===== src/rtl/pipe_hazard_ctrl.sv =====
// pipe_hazard_ctrl
//   Hazard and sequencing controller for the 5-stage 16-bit pipeline
//   (IF/ID/EX/MEM/WB). It takes register-use information decoded in ID and
//   status from EX/MEM. It produces per-stage stall/flush/redirect controls
//   and runs a halt-drain sequence once HLT leaves ID. A saturating counter
//   of stalled cycles is kept for performance debug.
//
// Parameters
//   DRAIN_CYC  non-frozen cycles after HLT leaves ID before halted asserts
//   CNT_W      width of stall_cnt
//
// Ports
//   clk, rst                 clock; asynchronous active-high reset
//   id_rdEn1/2, id_rdReg1/2  source-register use of the instruction in ID
//   id_hlt                   ID holds HLT
//   ex_memRd                 EX holds a load
//   ex_wrRegEn, ex_wrReg     EX destination register write
//   ex_redirect              EX resolved a taken branch/jump
//   mem_busy                 data memory not ready; the whole pipe holds
//   stall_*                  per-stage hold controls (combinational)
//   flush_ifid, flush_idex   NOP insertion controls (combinational)
//   pc_redirect              PC loads the EX target this cycle (combinational)
//   halted                   pipeline drained after HLT; sticky until reset
//   stall_cnt                cycles with stall_pc=1 outside HALT, saturating
module pipe_hazard_ctrl #(
  parameter int unsigned DRAIN_CYC = 3,
  parameter int unsigned CNT_W     = 16
) (
  input  logic             clk,
  input  logic             rst,
  input  logic             id_rdEn1,
  input  logic             id_rdEn2,
  input  logic [3:0]       id_rdReg1,
  input  logic [3:0]       id_rdReg2,
  input  logic             id_hlt,
  input  logic             ex_memRd,
  input  logic             ex_wrRegEn,
  input  logic [3:0]       ex_wrReg,
  input  logic             ex_redirect,
  input  logic             mem_busy,
  output logic             stall_pc,
  output logic             stall_ifid,
  output logic             stall_idex,
  output logic             stall_exmem,
  output logic             flush_ifid,
  output logic             flush_idex,
  output logic             pc_redirect,
  output logic             halted,
  output logic [CNT_W-1:0] stall_cnt
);

  localparam int unsigned DRAIN_W   = (DRAIN_CYC > 1) ? $clog2(DRAIN_CYC) : 1;
  localparam int unsigned DRAIN_MAX = (DRAIN_CYC > 0) ? DRAIN_CYC - 1 : 0;

  typedef enum logic [1:0] {
    S_RUN   = 2'd0,
    S_DRAIN = 2'd1,
    S_HALT  = 2'd2
  } state_e;

  state_e               state_q, state_d;
  logic [DRAIN_W-1:0]   drain_cnt_q, drain_cnt_d;
  logic [CNT_W-1:0]     stall_cnt_q, stall_cnt_d;

  // Load-use hazard: a load in EX writes a register the ID instruction reads.
  // R0 is hard-wired, so it never creates a dependency.
  logic ex_load_dst;
  logic src1_hit;
  logic src2_hit;
  logic load_use;

  assign ex_load_dst = ex_memRd & ex_wrRegEn & (ex_wrReg != 4'd0);
  assign src1_hit    = id_rdEn1 & (id_rdReg1 == ex_wrReg);
  assign src2_hit    = id_rdEn2 & (id_rdReg2 == ex_wrReg);
  assign load_use    = ex_load_dst & (src1_hit | src2_hit);

  // State and counter registers.
  always_ff @(posedge clk or posedge rst) begin
    if (rst) begin
      state_q     <= S_RUN;
      drain_cnt_q <= '0;
      stall_cnt_q <= '0;
    end else begin
      state_q     <= state_d;
      drain_cnt_q <= drain_cnt_d;
      stall_cnt_q <= stall_cnt_d;
    end
  end

  // Next-state and control outputs, resolved in priority order.
  always_comb begin
    state_d     = state_q;
    drain_cnt_d = drain_cnt_q;
    stall_pc    = 1'b0;
    stall_ifid  = 1'b0;
    stall_idex  = 1'b0;
    stall_exmem = 1'b0;
    flush_ifid  = 1'b0;
    flush_idex  = 1'b0;
    pc_redirect = 1'b0;

    if (!rst) begin
      if (state_q == S_HALT) begin
        // Frozen until reset.
        stall_pc    = 1'b1;
        stall_ifid  = 1'b1;
        stall_idex  = 1'b1;
        stall_exmem = 1'b1;
      end else if (mem_busy) begin
        // Whole pipe holds; drain progress is suspended too.
        stall_pc    = 1'b1;
        stall_ifid  = 1'b1;
        stall_idex  = 1'b1;
        stall_exmem = 1'b1;
      end else if (ex_redirect) begin
        // Younger instructions are wrong-path, including any HLT being drained.
        pc_redirect = 1'b1;
        flush_ifid  = 1'b1;
        flush_idex  = 1'b1;
        if (state_q == S_DRAIN) begin
          state_d     = S_RUN;
          drain_cnt_d = '0;
        end
      end else if (load_use) begin
        // Hold the consumer in ID and send one bubble into EX.
        stall_pc   = 1'b1;
        stall_ifid = 1'b1;
        flush_idex = 1'b1;
      end else if ((state_q == S_RUN) && id_hlt) begin
        // HLT moves on to EX; nothing behind it is fetched.
        stall_pc    = 1'b1;
        flush_ifid  = 1'b1;
        state_d     = S_DRAIN;
        drain_cnt_d = '0;
      end else if (state_q == S_DRAIN) begin
        stall_pc   = 1'b1;
        flush_ifid = 1'b1;
        if (drain_cnt_q == DRAIN_W'(DRAIN_MAX)) begin
          state_d = S_HALT;
        end else begin
          drain_cnt_d = drain_cnt_q + DRAIN_W'(1);
        end
      end
    end
  end

  // Performance counter: stalled cycles before halt, saturating at all-ones.
  always_comb begin
    stall_cnt_d = stall_cnt_q;
    if (stall_pc && (state_q != S_HALT) && (stall_cnt_q != {CNT_W{1'b1}})) begin
      stall_cnt_d = stall_cnt_q + CNT_W'(1);
    end
  end

  assign halted    = (state_q == S_HALT);
  assign stall_cnt = stall_cnt_q;

endmodule


===== config.mk =====
export PLATFORM = asap7
export DESIGN_NAME = pipe_hazard_ctrl
export DESIGN_NICKNAME = d
export VERILOG_FILES = /design/src/rtl/pipe_hazard_ctrl.sv
export SDC_FILE = /design/constraint.sdc
export NUM_CORES = 1
export LEC_CHECK = 0
export BUFFER_PORTS_ARGS = -buffer_cell BUFx2_ASAP7_75t_R
export CORE_MARGIN = 1
export CORE_UTILIZATION = 30
export CORNER = TC
export DETAILED_ROUTE_END_ITERATION = 7
export PLACE_DENSITY = 0.56
export RECOVER_POWER = 50
export SLEW_MARGIN = 20
export SYNTH_ARGS = -nofsm -noshare
export SYNTH_HDL_FRONTEND = slang
export SYNTH_SLANG_ARGS = --single-unit

===== constraint.sdc =====
# times in ps, capacitances in fF
create_clock -name clk -period 780 [get_ports clk]
set_input_delay 234 -clock clk [delete_from_list [all_inputs] [get_ports clk]]
set_output_delay 234 -clock clk [all_outputs]
set_load 0.5 [all_outputs]

==> flow_summary.yaml, run 1 <==
status:
  status: "complete, no violations"
layout:
  drive_gt1_share_pct: 35.1
  final_core_util_pct: 40.6
  layout_cells_excl_fill: 266
  area_grow_syn2layout_pct: 28.4
  finish.instance_area_sq_um: 25.7
  insertedDiodeCount: 0
  final_layout_net_count: 230
routing:
  detail_route.drc_violations: 0
  drt_first_pass_iters: 3
  routed_length_per_placed_instance_um: 1.47
  drt_iter0_markers: 30
  number_of_vias_in_the_routed_layout: 1465
  vias_per_cell: 5.51
  antenna_left: 0
  routed_wl_um: 390
yosys:
  ffs_w_async_s_r_synth_pct: 100
  synth.avg_cell_area_sq_um: 0.140
  synth_largest_area_cell: "DFFASRHQNx1"
  synth_most_common_cell: "INVx1"
  yosys-top-cells-count: "28 x INVx1, 20 x DFFASRHQNx1, 15 x AND3x1, 13 x XNOR2x1"
  synth_top_cells_by_area: "DFFASRHQNx1 38%, XNOR2x1 11%, AND3x1 6.6%, INVx1 6.1%, XNOR2x2 5.6%"
  synthCells: 143
  synth_sequential_area_ratio_pct: 37.8
  synthesis.area_sq_um: 20.0
  postSynthRegisterBits: 20
  count_of_different_cell_masters_after_synthesis: 30
  synthesis.yosys.warnings: 1
  synth_top_area_share_pct: 37.8
  yosys_most_used_dff: "DFFASRHQNx1"
cts:
  clock-sinks: 20
  clock_transition_at_the_registers_of_the_reported_paths_ps: 40
  cts_resized: 0
  cts.hold.buffers_added: 0
  clock_latency_ps: 49
  cts_made_buffers: 3
  clock_tree.root_cell: "BUFx2"
  clock_tree_from_tritoncts: "built"
  clock_tree.buffer_depth: 2
  h-tree-depth: 1
  postCtsSetupBuffers: 0
placed_design:
  place_worst_setup_slack_ps: 110
  globalplace.congestion: 0.515
  numPlacedInstances: 262
  post_dp_cell_area_sq_um: 25.4
  count_of_input_and_output_buffers: 44
  place_hpwl_um: 312
power_and_ir_drop:
  report.power.total_uw: 139
  power.ir.vdd_worst_mv: 0.969
  standby_leakage_power_nw: 17.2
  power_density_nw_per_um2: 5390
floorplanning:
  die-area_sq_um: 103
  rows: 29
  start_util_pct: 31.6
  chipWidth_um: 10.2
  core_sq_um: 63.4
  dieHeight_um: 10.2
  io_pins: 45
global_routing:
  gr-total-overflow: 0
  wire_length_of_the_first_global_routing_pass_um: 664
  pin_count_of_the_biggest_net_entering_global_routing: 24
  number_of_global_route_vias_before_repair: 1483
  groute.usage.overall_pct: 5.00
timing:
  clock-skew-final_ps: 5.71
  period_utilisation_layout_pct: 85.8
  maxSlewViolCount: 0
  worst_hold_slack_across_all_endpoints_ps: 56.7
  grt_setup_unrepaired: "false"
  finalSetupViolations: 0
  finalWorstSetupSlack_ps: 111
  timing.slew.headroom_pct: 68.3
  timing.fmax_mhz: 1490
  final.min_clock_period_ps: 669
  setup-tns-final_ps: 0
  worst_slew_pin_slew_ps: 101
  hold_violations: 0
hold_path:
  worstHoldStart: "stall_cnt[15]"
  worstHoldPathType: "register to register"
worst_setup_path:
  regToRegStartpoint: "state_q[1]"
  crit_path_max_fanout: 16
  crit_path_end_kind: "output pin"
  crit_type: "primary input to output pin"
  cp-start-kind: "primary input"
  crit_path_start: "ex_wrReg[0]"
  critical_path_arrival_ps: 435
  required_ps: 546
flow_run:
  max_cap_viol_count: 0
[final timing paths]
| kind | endpoint | cells after the start | slack, ps |
|---|---|---|---|
| hold / removal | stall_cnt[15] | 1 | 57 |
| max in group asynchronous | stall_cnt[2] | 3 | 522 |
| min in group asynchronous | stall_cnt[11] | 3 | 225 |
| setup / recovery | stall_pc | 6 | 111 |
| hold reg to reg | stall_cnt[15] | 1 | 57 |
| setup reg to reg | stall_cnt[14] | 6 | 461 |
[registers in the layout, summed over array words and instances (netlist names)]
signal,cells
state_q,2
drain_cnt_q,2
stall_cnt,16
[kinds of logic (layout without fill, tap and decap cells)]
family                 count (synthesis)  in the layout  synth area share [%]
flip-flops                            20             20                  37.8
XOR/XNOR                              20             20                  17.0
other                                  1             20                 0.218
buffers and inverters                 31             77                  8.15
AND/OR/NAND/NOR                       51             51                  25.0
AO/OA/AOI/OAI                         20             20                  11.9
[worst max-delay path, cell delays in order]
cell and delay, ps:
BUFx2 21, OR4x1 19, AND3x1 30, AND4x2 44, OA31x2 55, BUFx2 29
[cell type report]
| cell class | count | area, sq um |
|---|---|---|
| Clock buffer | 3 | 0.219 |
| Clock inverter | 1 | 0.0729 |
| Fill cell | 368 | 37.7 |
| Inverter | 28 | 1.22 |
| Multi-Input combinational cell | 91 | 10.8 |
| Sequential cell | 20 | 7.58 |
| Tap cell | 58 | 1.69 |
| Tie cell | 20 | 0.875 |
| Timing Repair Buffer | 45 | 3.28 |
[routing by layer]
layer  routed length [um]  GRT usage [%]  up-vias
M3                    176           9.16       72
M4                     53           3.55       19
M1                      -              -      569
M2                    147           10.5      805
M7                      0              0        -
M6                      0              0        0
M5                     13           1.39        0
[power by group]
group / total [mW] / internal (mW) / switching (mW) / leakage (nW)
clock: 0.0148 / 0.00454 / 0.0103 / 0.281
sequential: 0.0630 / 0.0479 / 0.0150 / 3.67
combinational: 0.0610 / 0.0342 / 0.0268 / 13.2
[cell usage in the layout (no fill, tap or decap), drive strengths merged, types with 2 or more instances in the layout]
master / netlist / layout
BUF: 3 / 48
INV: 28 / 29
DFFASRHQN: 20 / 20
TIEHI: 1 / 20
XNOR2: 20 / 20
AND3: 15 / 15
AND2: 7 / 7
NOR2: 6 / 6
AND4: 6 / 6
AO21: 5 / 5
OA21: 4 / 4
NAND2: 4 / 4
OR4: 3 / 3
OR3: 3 / 3
AND5: 3 / 3
OR5: 2 / 2
OAI21: 2 / 2
AOI21: 2 / 2
AO32: 2 / 2
Note: power is estimated with default switching activity, not from simulation.
==> run 2: changes to the inputs <==
--- a/config.mk
+++ b/config.mk
@@ -7,10 +7,10 @@
 export LEC_CHECK = 0
 export BUFFER_PORTS_ARGS = -buffer_cell BUFx2_ASAP7_75t_R
 export CORE_MARGIN = 1
-export CORE_UTILIZATION = 30
+export CORE_UTILIZATION = 35
 export CORNER = TC
 export DETAILED_ROUTE_END_ITERATION = 7
-export PLACE_DENSITY = 0.56
+export PLACE_DENSITY = 0.63
 export RECOVER_POWER = 50
 export SLEW_MARGIN = 20
 export SYNTH_ARGS = -nofsm -noshare
==> run 2 against run 1 <==
  * Sequential power is essentially flat
  * Highest routed layer unchanged
  * Critical path type unchanged
  * Clock-buffer cell count unchanged
  * Critical path depth stayed put
  * Clock power about the same
  * Final area shrank 1.1%
  * Power fell by 0.38%
==> flow_summary.yaml, run 2 (same netlist as run 1, synthesis figures left out) <==
routing:
  drt_first_pass_iters: 3
  routed_wl_um: 371
  drt_iter0_markers: 9
  detail_route.drc_violations: 0
  routed_length_per_placed_instance_um: 1.42
  number_of_vias_in_the_routed_layout: 1448
  vias_per_cell: 5.53
  antenna_left: 0
power_and_ir_drop:
  power.ir.vdd_worst_mv: 1.09
  power_density_nw_per_um2: 5440
  power.share.switching_pct: 37.3
  clock_power_share_pct: 10.5
  power_spent_charging_and_discharging_nets_uw: 51.6
  pwr-share-comb_pct: 43.9
  standby_leakage_power_nw: 17.1
  power_report.internal_total_uw: 86.6
  pwr-share-seq_pct: 45.6
cts:
  clock_latency_ps: 49
  postCtsSetupBuffers: 0
  clock_transition_at_the_registers_of_the_reported_paths_ps: 39
  clock_tree.buffer_depth: 2
  h-tree-depth: 1
  clock_tree_from_tritoncts: "built"
  cts.hold.buffers_added: 0
  clock-sinks: 20
  cts_made_buffers: 3
  clock_tree.root_cell: "BUFx2"
  cts_resized: 0
worst_setup_path:
  timing.critical_path.slowest_stage_cell: "OA31x2"
  required_ps: 546
  cp_slowest_stage_delay_ps: 56
  cp-start-kind: "primary input"
  timing.critical_path.cells: "BUFx2 -> INVx1 -> OA222x2 -> AND5x1 -> OA31x2 -> BUFx2"
  critical_path_arrival_ps: 436
  timing.critical_path.mode_cell: "BUFx2"
  crit_path_max_fanout: 16
  crit_type: "primary input to output pin"
  crit_path_end_kind: "output pin"
timing:
  maxSlewViolCount: 0
  grt_setup_unrepaired: "false"
  timing.fmax_mhz: 1490
  worst_slew_pin_slew_ps: 91.9
  finalSetupViolations: 0
  setup-tns-final_ps: 0
  worst_hold_slack_across_all_endpoints_ps: 57.0
  period_utilisation_layout_pct: 85.9
  final.min_clock_period_ps: 670
  finalWorstSetupSlack_ps: 110
  hold_violations: 0
  timing.slew.headroom_pct: 71.3
  clock-skew-final_ps: 6.13
floorplanning:
  start_util_pct: 36.6
  core_sq_um: 54.7
  die-area_sq_um: 91.5
  chipWidth_um: 9.57
  dieHeight_um: 9.57
  io_pins: 45
  rows: 27
placed_design:
  place_hpwl_um: 304
  numPlacedInstances: 258
  place_worst_setup_slack_ps: 112
  count_of_input_and_output_buffers: 44
  globalplace.congestion: 0.498
layout:
  insertedDiodeCount: 0
  multi_input_area_sq_um: 10.6
  layout.cells.most_common: "BUFx2"
  drive_gt1_share_pct: 34.6
  area_grow_syn2layout_pct: 26.9
  nFillCells: 301
  final_layout_net_count: 230
  layout_cells_excl_fill: 262
  largest_register_ffs: 16
  layout.cells.most_common_list: "48 x BUFx2, 28 x INVx1, 20 x DFFASRHQNx1, 20 x TIEHIx1, 15 x AND3x1"
  seq_area_sq_um: 7.58
flow_run:
  max_cap_viol_count: 0
global_routing:
  groute.usage.overall_pct: 5.27
  pin_count_of_the_biggest_net_entering_global_routing: 21
  number_of_global_route_vias_before_repair: 1491
  gr-total-overflow: 0
  wire_length_of_the_first_global_routing_pass_um: 627
status:
  status: "complete, no violations"
hold_path:
  worstHoldPathType: "register to register"
run 2: critical path, delay by kind of cell:
kind / cells / cell delay, ps
buffers and inverters: 3 / 61
and+or+nand+nor: 1 / 51
AOI/OAI and AO/OA: 2 / 88
run 2: area by class of cell:
| type | count | share of cell area (%) |
|---|---|---|
| sequential | 20 | 29.8 |
| tie | 20 | 3.44 |
| multi-input combinational | 91 | 41.7 |
| tap | 54 | 6.19 |
| inverter | 28 | 4.82 |
| clock inverter | 1 | 0.287 |
| clock buffer | 3 | 0.860 |
| timing repair buffer | 45 | 12.9 |
run 2: metal layers:
layer | track usage, % | routed length [um] | vias to the layer above | part of all wire [%]
M3 | 9.65 | 173 | 68 | 47
M7 | 0 | 0 | - | 0
M6 | 0 | 0 | 0 | 0
M4 | 2.89 | 35 | 28 | 9.4
M1 | - | - | 566 | -
M5 | 1.58 | 20 | 0 | 5.4
M2 | 11.7 | 140 | 786 | 38
run 2: power groups by stage:
stage	Clock (mW)	Sequential [mW]	Combinational, mW
floorplan	0	0.0623	0.0436
global placement	0	0.0642	0.0612
detailed placement	0	0.0644	0.0615
CTS	0.0149	0.0632	0.0617
global route	0.0157	0.0644	0.0647
finish	0.0146	0.0630	0.0607
run 2: metrics by stage:
stage | area (sq um) | utilization (%) | power (mW)
floorplan | 20.9 | - | 0.106
global placement | 25.3 | 46.3 | 0.125
detailed placement | 25.3 | 46.3 | 0.126
CTS | 25.6 | 46.8 | 0.140
global route | 25.4 | 46.5 | 0.145
finish | 25.4 | 46.5 | 0.138
run 2: path summary, 6_finish.rpt:
path / start / slack (ps) / cells after the start / to
hold / removal: stall_cnt[15] / 57 / 1 / stall_cnt[15]
setup reg to reg: state_q[1] / 462 / 6 / stall_cnt[14]
min in group asynchronous: rst / 232 / 3 / stall_cnt[9]
hold reg to reg: stall_cnt[15] / 57 / 1 / stall_cnt[15]
max in group asynchronous: rst / 514 / 3 / stall_cnt[10]
setup / recovery: ex_wrReg[1] / 110 / 6 / stall_pc
==> run 3: changes to the inputs <==
--- a/config.mk
+++ b/config.mk
@@ -5,12 +5,12 @@
 export SDC_FILE = /design/constraint.sdc
 export NUM_CORES = 1
 export LEC_CHECK = 0
-export BUFFER_PORTS_ARGS = -buffer_cell BUFx2_ASAP7_75t_R
 export CORE_MARGIN = 1
-export CORE_UTILIZATION = 35
+export CORE_UTILIZATION = 31
 export CORNER = TC
 export DETAILED_ROUTE_END_ITERATION = 7
-export PLACE_DENSITY = 0.63
+export DONT_BUFFER_PORTS = 1
+export PLACE_DENSITY = 0.46
 export RECOVER_POWER = 50
 export SLEW_MARGIN = 20
 export SYNTH_ARGS = -nofsm -noshare
==> run 3 against run 2 <==
  * Via count fell by 7.9%
  * Die area rose by 10%
  * Routed wire length rose by 2.7%
  * Clock power rose by 21%
  * Critical endpoint is now flush_ifid
  * Worst setup slack improved by 50 ps
  * Maximum frequency rose by 8.1%
  * Clock skew fell by 1.8 ps
  * First-iteration DRC count rose to 3.0 times the previous value
  * Combinational power fell by 23%
  * Sequential share of layout area rose by 3.7 points
  * Critical path depth did not move
  * Non-clock buffer count fell by 44
  * Largest cell class unchanged
==> flow_summary.yaml, run 3 (same netlist as run 1, synthesis figures left out) <==
status:
  status: "complete, no violations"
power_and_ir_drop:
  power.ir.vdd_worst_mv: 1.03
  standby_leakage_power_nw: 13.9
  power_density_nw_per_um2: 5630
  power_spent_charging_and_discharging_nets_uw: 47.5
  clock_power_share_pct: 13.9
  pwr-share-seq_pct: 49.4
  pwr-share-comb_pct: 36.7
  power_report.internal_total_uw: 79.9
  power.share.switching_pct: 37.3
routing:
  m2_length_um: 131
  detail_route.drc_violations: 0
  antenna_left: 0
  number_of_vias_in_the_routed_layout: 1333
  drt_first_pass_iters: 3
  routed_wl_um: 381
  m4RoutedLength_um: 44
  drt_iter0_markers: 27
  vias_per_cell: 6.00
  routed_length_per_placed_instance_um: 1.72
  m3_routed_wl_um: 185
layout:
  insertedDiodeCount: 0
  finish.instance_area_sq_um: 22.6
  area_grow_syn2layout_pct: 12.9
  seq_area_sq_um: 7.58
  nFillCells: 320
  largest_register_ffs: 16
  layout_cells_excl_fill: 222
  multi_input_area_sq_um: 10.8
  drive_gt1_share_pct: 17.7
  layout.cells.most_common: "INVx1"
  final_layout_net_count: 186
  layout.cells.most_common_list: "28 x INVx1, 20 x DFFASRHQNx1, 20 x TIEHIx1, 15 x AND3x1, 13 x XNOR2x1"
floorplanning:
  start_util_pct: 32.0
  io_pins: 45
  dieHeight_um: 10.0
  rows: 29
  die-area_sq_um: 101
  core_sq_um: 62.6
  chipWidth_um: 10.0
global_routing:
  pin_count_of_the_biggest_net_entering_global_routing: 24
  gr-total-overflow: 0
  wire_length_of_the_first_global_routing_pass_um: 607
  groute.usage.overall_pct: 4.77
  number_of_global_route_vias_before_repair: 1307
worst_setup_path:
  critical_path.n_buffers_inverters: 1
  timing.critical_path.cells: "INVx1 -> OA222x2 -> AND5x2 -> NOR2x1 -> AO21x1 -> AND2x2"
  critical_path_arrival_ps: 386
  required_ps: 546
  timing.critical_path.slowest_stage_cell: "AND5x2"
  cp_top_family: "simple AND/OR/NAND/NOR gates"
  cp_slowest_stage_delay_ps: 45
  regToRegSetupSlack_ps: 458
  crit_path_end_kind: "output pin"
  regToRegStartpoint: "state_q[1]"
  end_of_the_worst_register_to_register_path: "stall_cnt[14]"
  worstRegToRegCells: 6
  crit_type: "primary input to output pin"
  cp-start-kind: "primary input"
  crit_path_max_fanout: 3
cts:
  cts_resized: 0
  cts.hold.buffers_added: 0
  clock-sinks: 20
  cts_made_buffers: 3
  clock_latency_ps: 47
  postCtsSetupBuffers: 0
  clock_transition_at_the_registers_of_the_reported_paths_ps: 34
  clock_tree.buffer_depth: 2
  h-tree-depth: 1
  clock_tree_from_tritoncts: "built"
  clock_tree.root_cell: "BUFx2"
hold_path:
  worst_hold_path.num_cells: 1
  holdPathEnd: "stall_cnt[15]"
  worstHoldPathType: "register to register"
  worstHoldStart: "stall_cnt[15]"
timing:
  timing.slew.headroom_pct: 67.8
  finalSetupViolations: 0
  worst_hold_slack_across_all_endpoints_ps: 59.0
  grt_setup_unrepaired: "false"
  worst_slew_pin_slew_ps: 103
  setup-tns-final_ps: 0
  hold_violations: 0
  maxSlewViolCount: 0
  timing.fmax_mhz: 1610
  final.min_clock_period_ps: 620
  finalWorstSetupSlack_ps: 160
  clock-skew-final_ps: 4.29
  period_utilisation_layout_pct: 79.5
placed_design:
  place_hpwl_um: 304
  numPlacedInstances: 218
  place_worst_setup_slack_ps: 159
  count_of_input_and_output_buffers: 0
  post_dp_cell_area_sq_um: 22.2
  globalplace.congestion: 0.533
flow_run:
  max_cap_viol_count: 0
==> run 3: changes by cell type in the layout (fill, tap and decap cells not counted), sizes merged <==
cell / previous run / this run
INV: 29 / 28
BUF: 48 / 5
==> run 3: per-stage QoR <==
| stage | total power, mW | util, % |
|---|---|---|
| after floorplan | 0.106 | - |
| after global placement | 0.111 | 35.5 |
| after detailed placement | 0.112 | 35.5 |
| after CTS | 0.129 | 36.2 |
| after global routing | 0.133 | 36.1 |
| final | 0.127 | 36.1 |
==> run 3: power by group through the flow <==
stage / Combinational [mW] / Sequential [mW] / Clock (mW)
2_1_floorplan: 0.0436 / 0.0623 / 0
3_3_place_gp: 0.0470 / 0.0638 / 0
3_5_place_dp: 0.0474 / 0.0642 / 0
4_1_cts: 0.0476 / 0.0631 / 0.0183
5_1_grt: 0.0495 / 0.0640 / 0.0194
6_report: 0.0468 / 0.0629 / 0.0177
==> run 3: how the worst max path moves through the flow <==
stage | from | to | slack, ps | cells after the start
2_1_floorplan | rst | stall_pc | 140 | 4
3_5_place_dp | id_rdReg1[0] | flush_ifid | 159 | 6
4_1_cts | id_rdReg1[0] | flush_ifid | 159 | 6
6_report | id_rdReg1[0] | flush_ifid | 160 | 6
3_3_place_gp | id_rdReg1[0] | flush_ifid | 162 | 6
5_1_grt | id_rdReg1[2] | flush_ifid | 155 | 6
==> run 3: final cells by class <==
| type | count | share of cell area [%] |
|---|---|---|
| Inverter | 28 | 5.42 |
| Multi-Input combinational cell | 91 | 47.6 |
| Timing Repair Buffer | 1 | 0.322 |
| Tap cell | 58 | 7.48 |
| Tie cell | 20 | 3.87 |
| Sequential cell | 20 | 33.5 |
| Clock buffer | 4 | 1.74 |
==> run 3: layer usage <==
| metal | GRT usage (%) | vias up | part of all wire (%) |
|---|---|---|---|
| M5 | 2.13 | 0 | 5.2 |
| M4 | 2.33 | 26 | 12 |
| M1 | - | 482 | - |
| M6 | 0 | 0 | 0 |
| M3 | 9.55 | 96 | 49 |
| M7 | 0 | - | 0 |
| M2 | 9.33 | 729 | 34 |
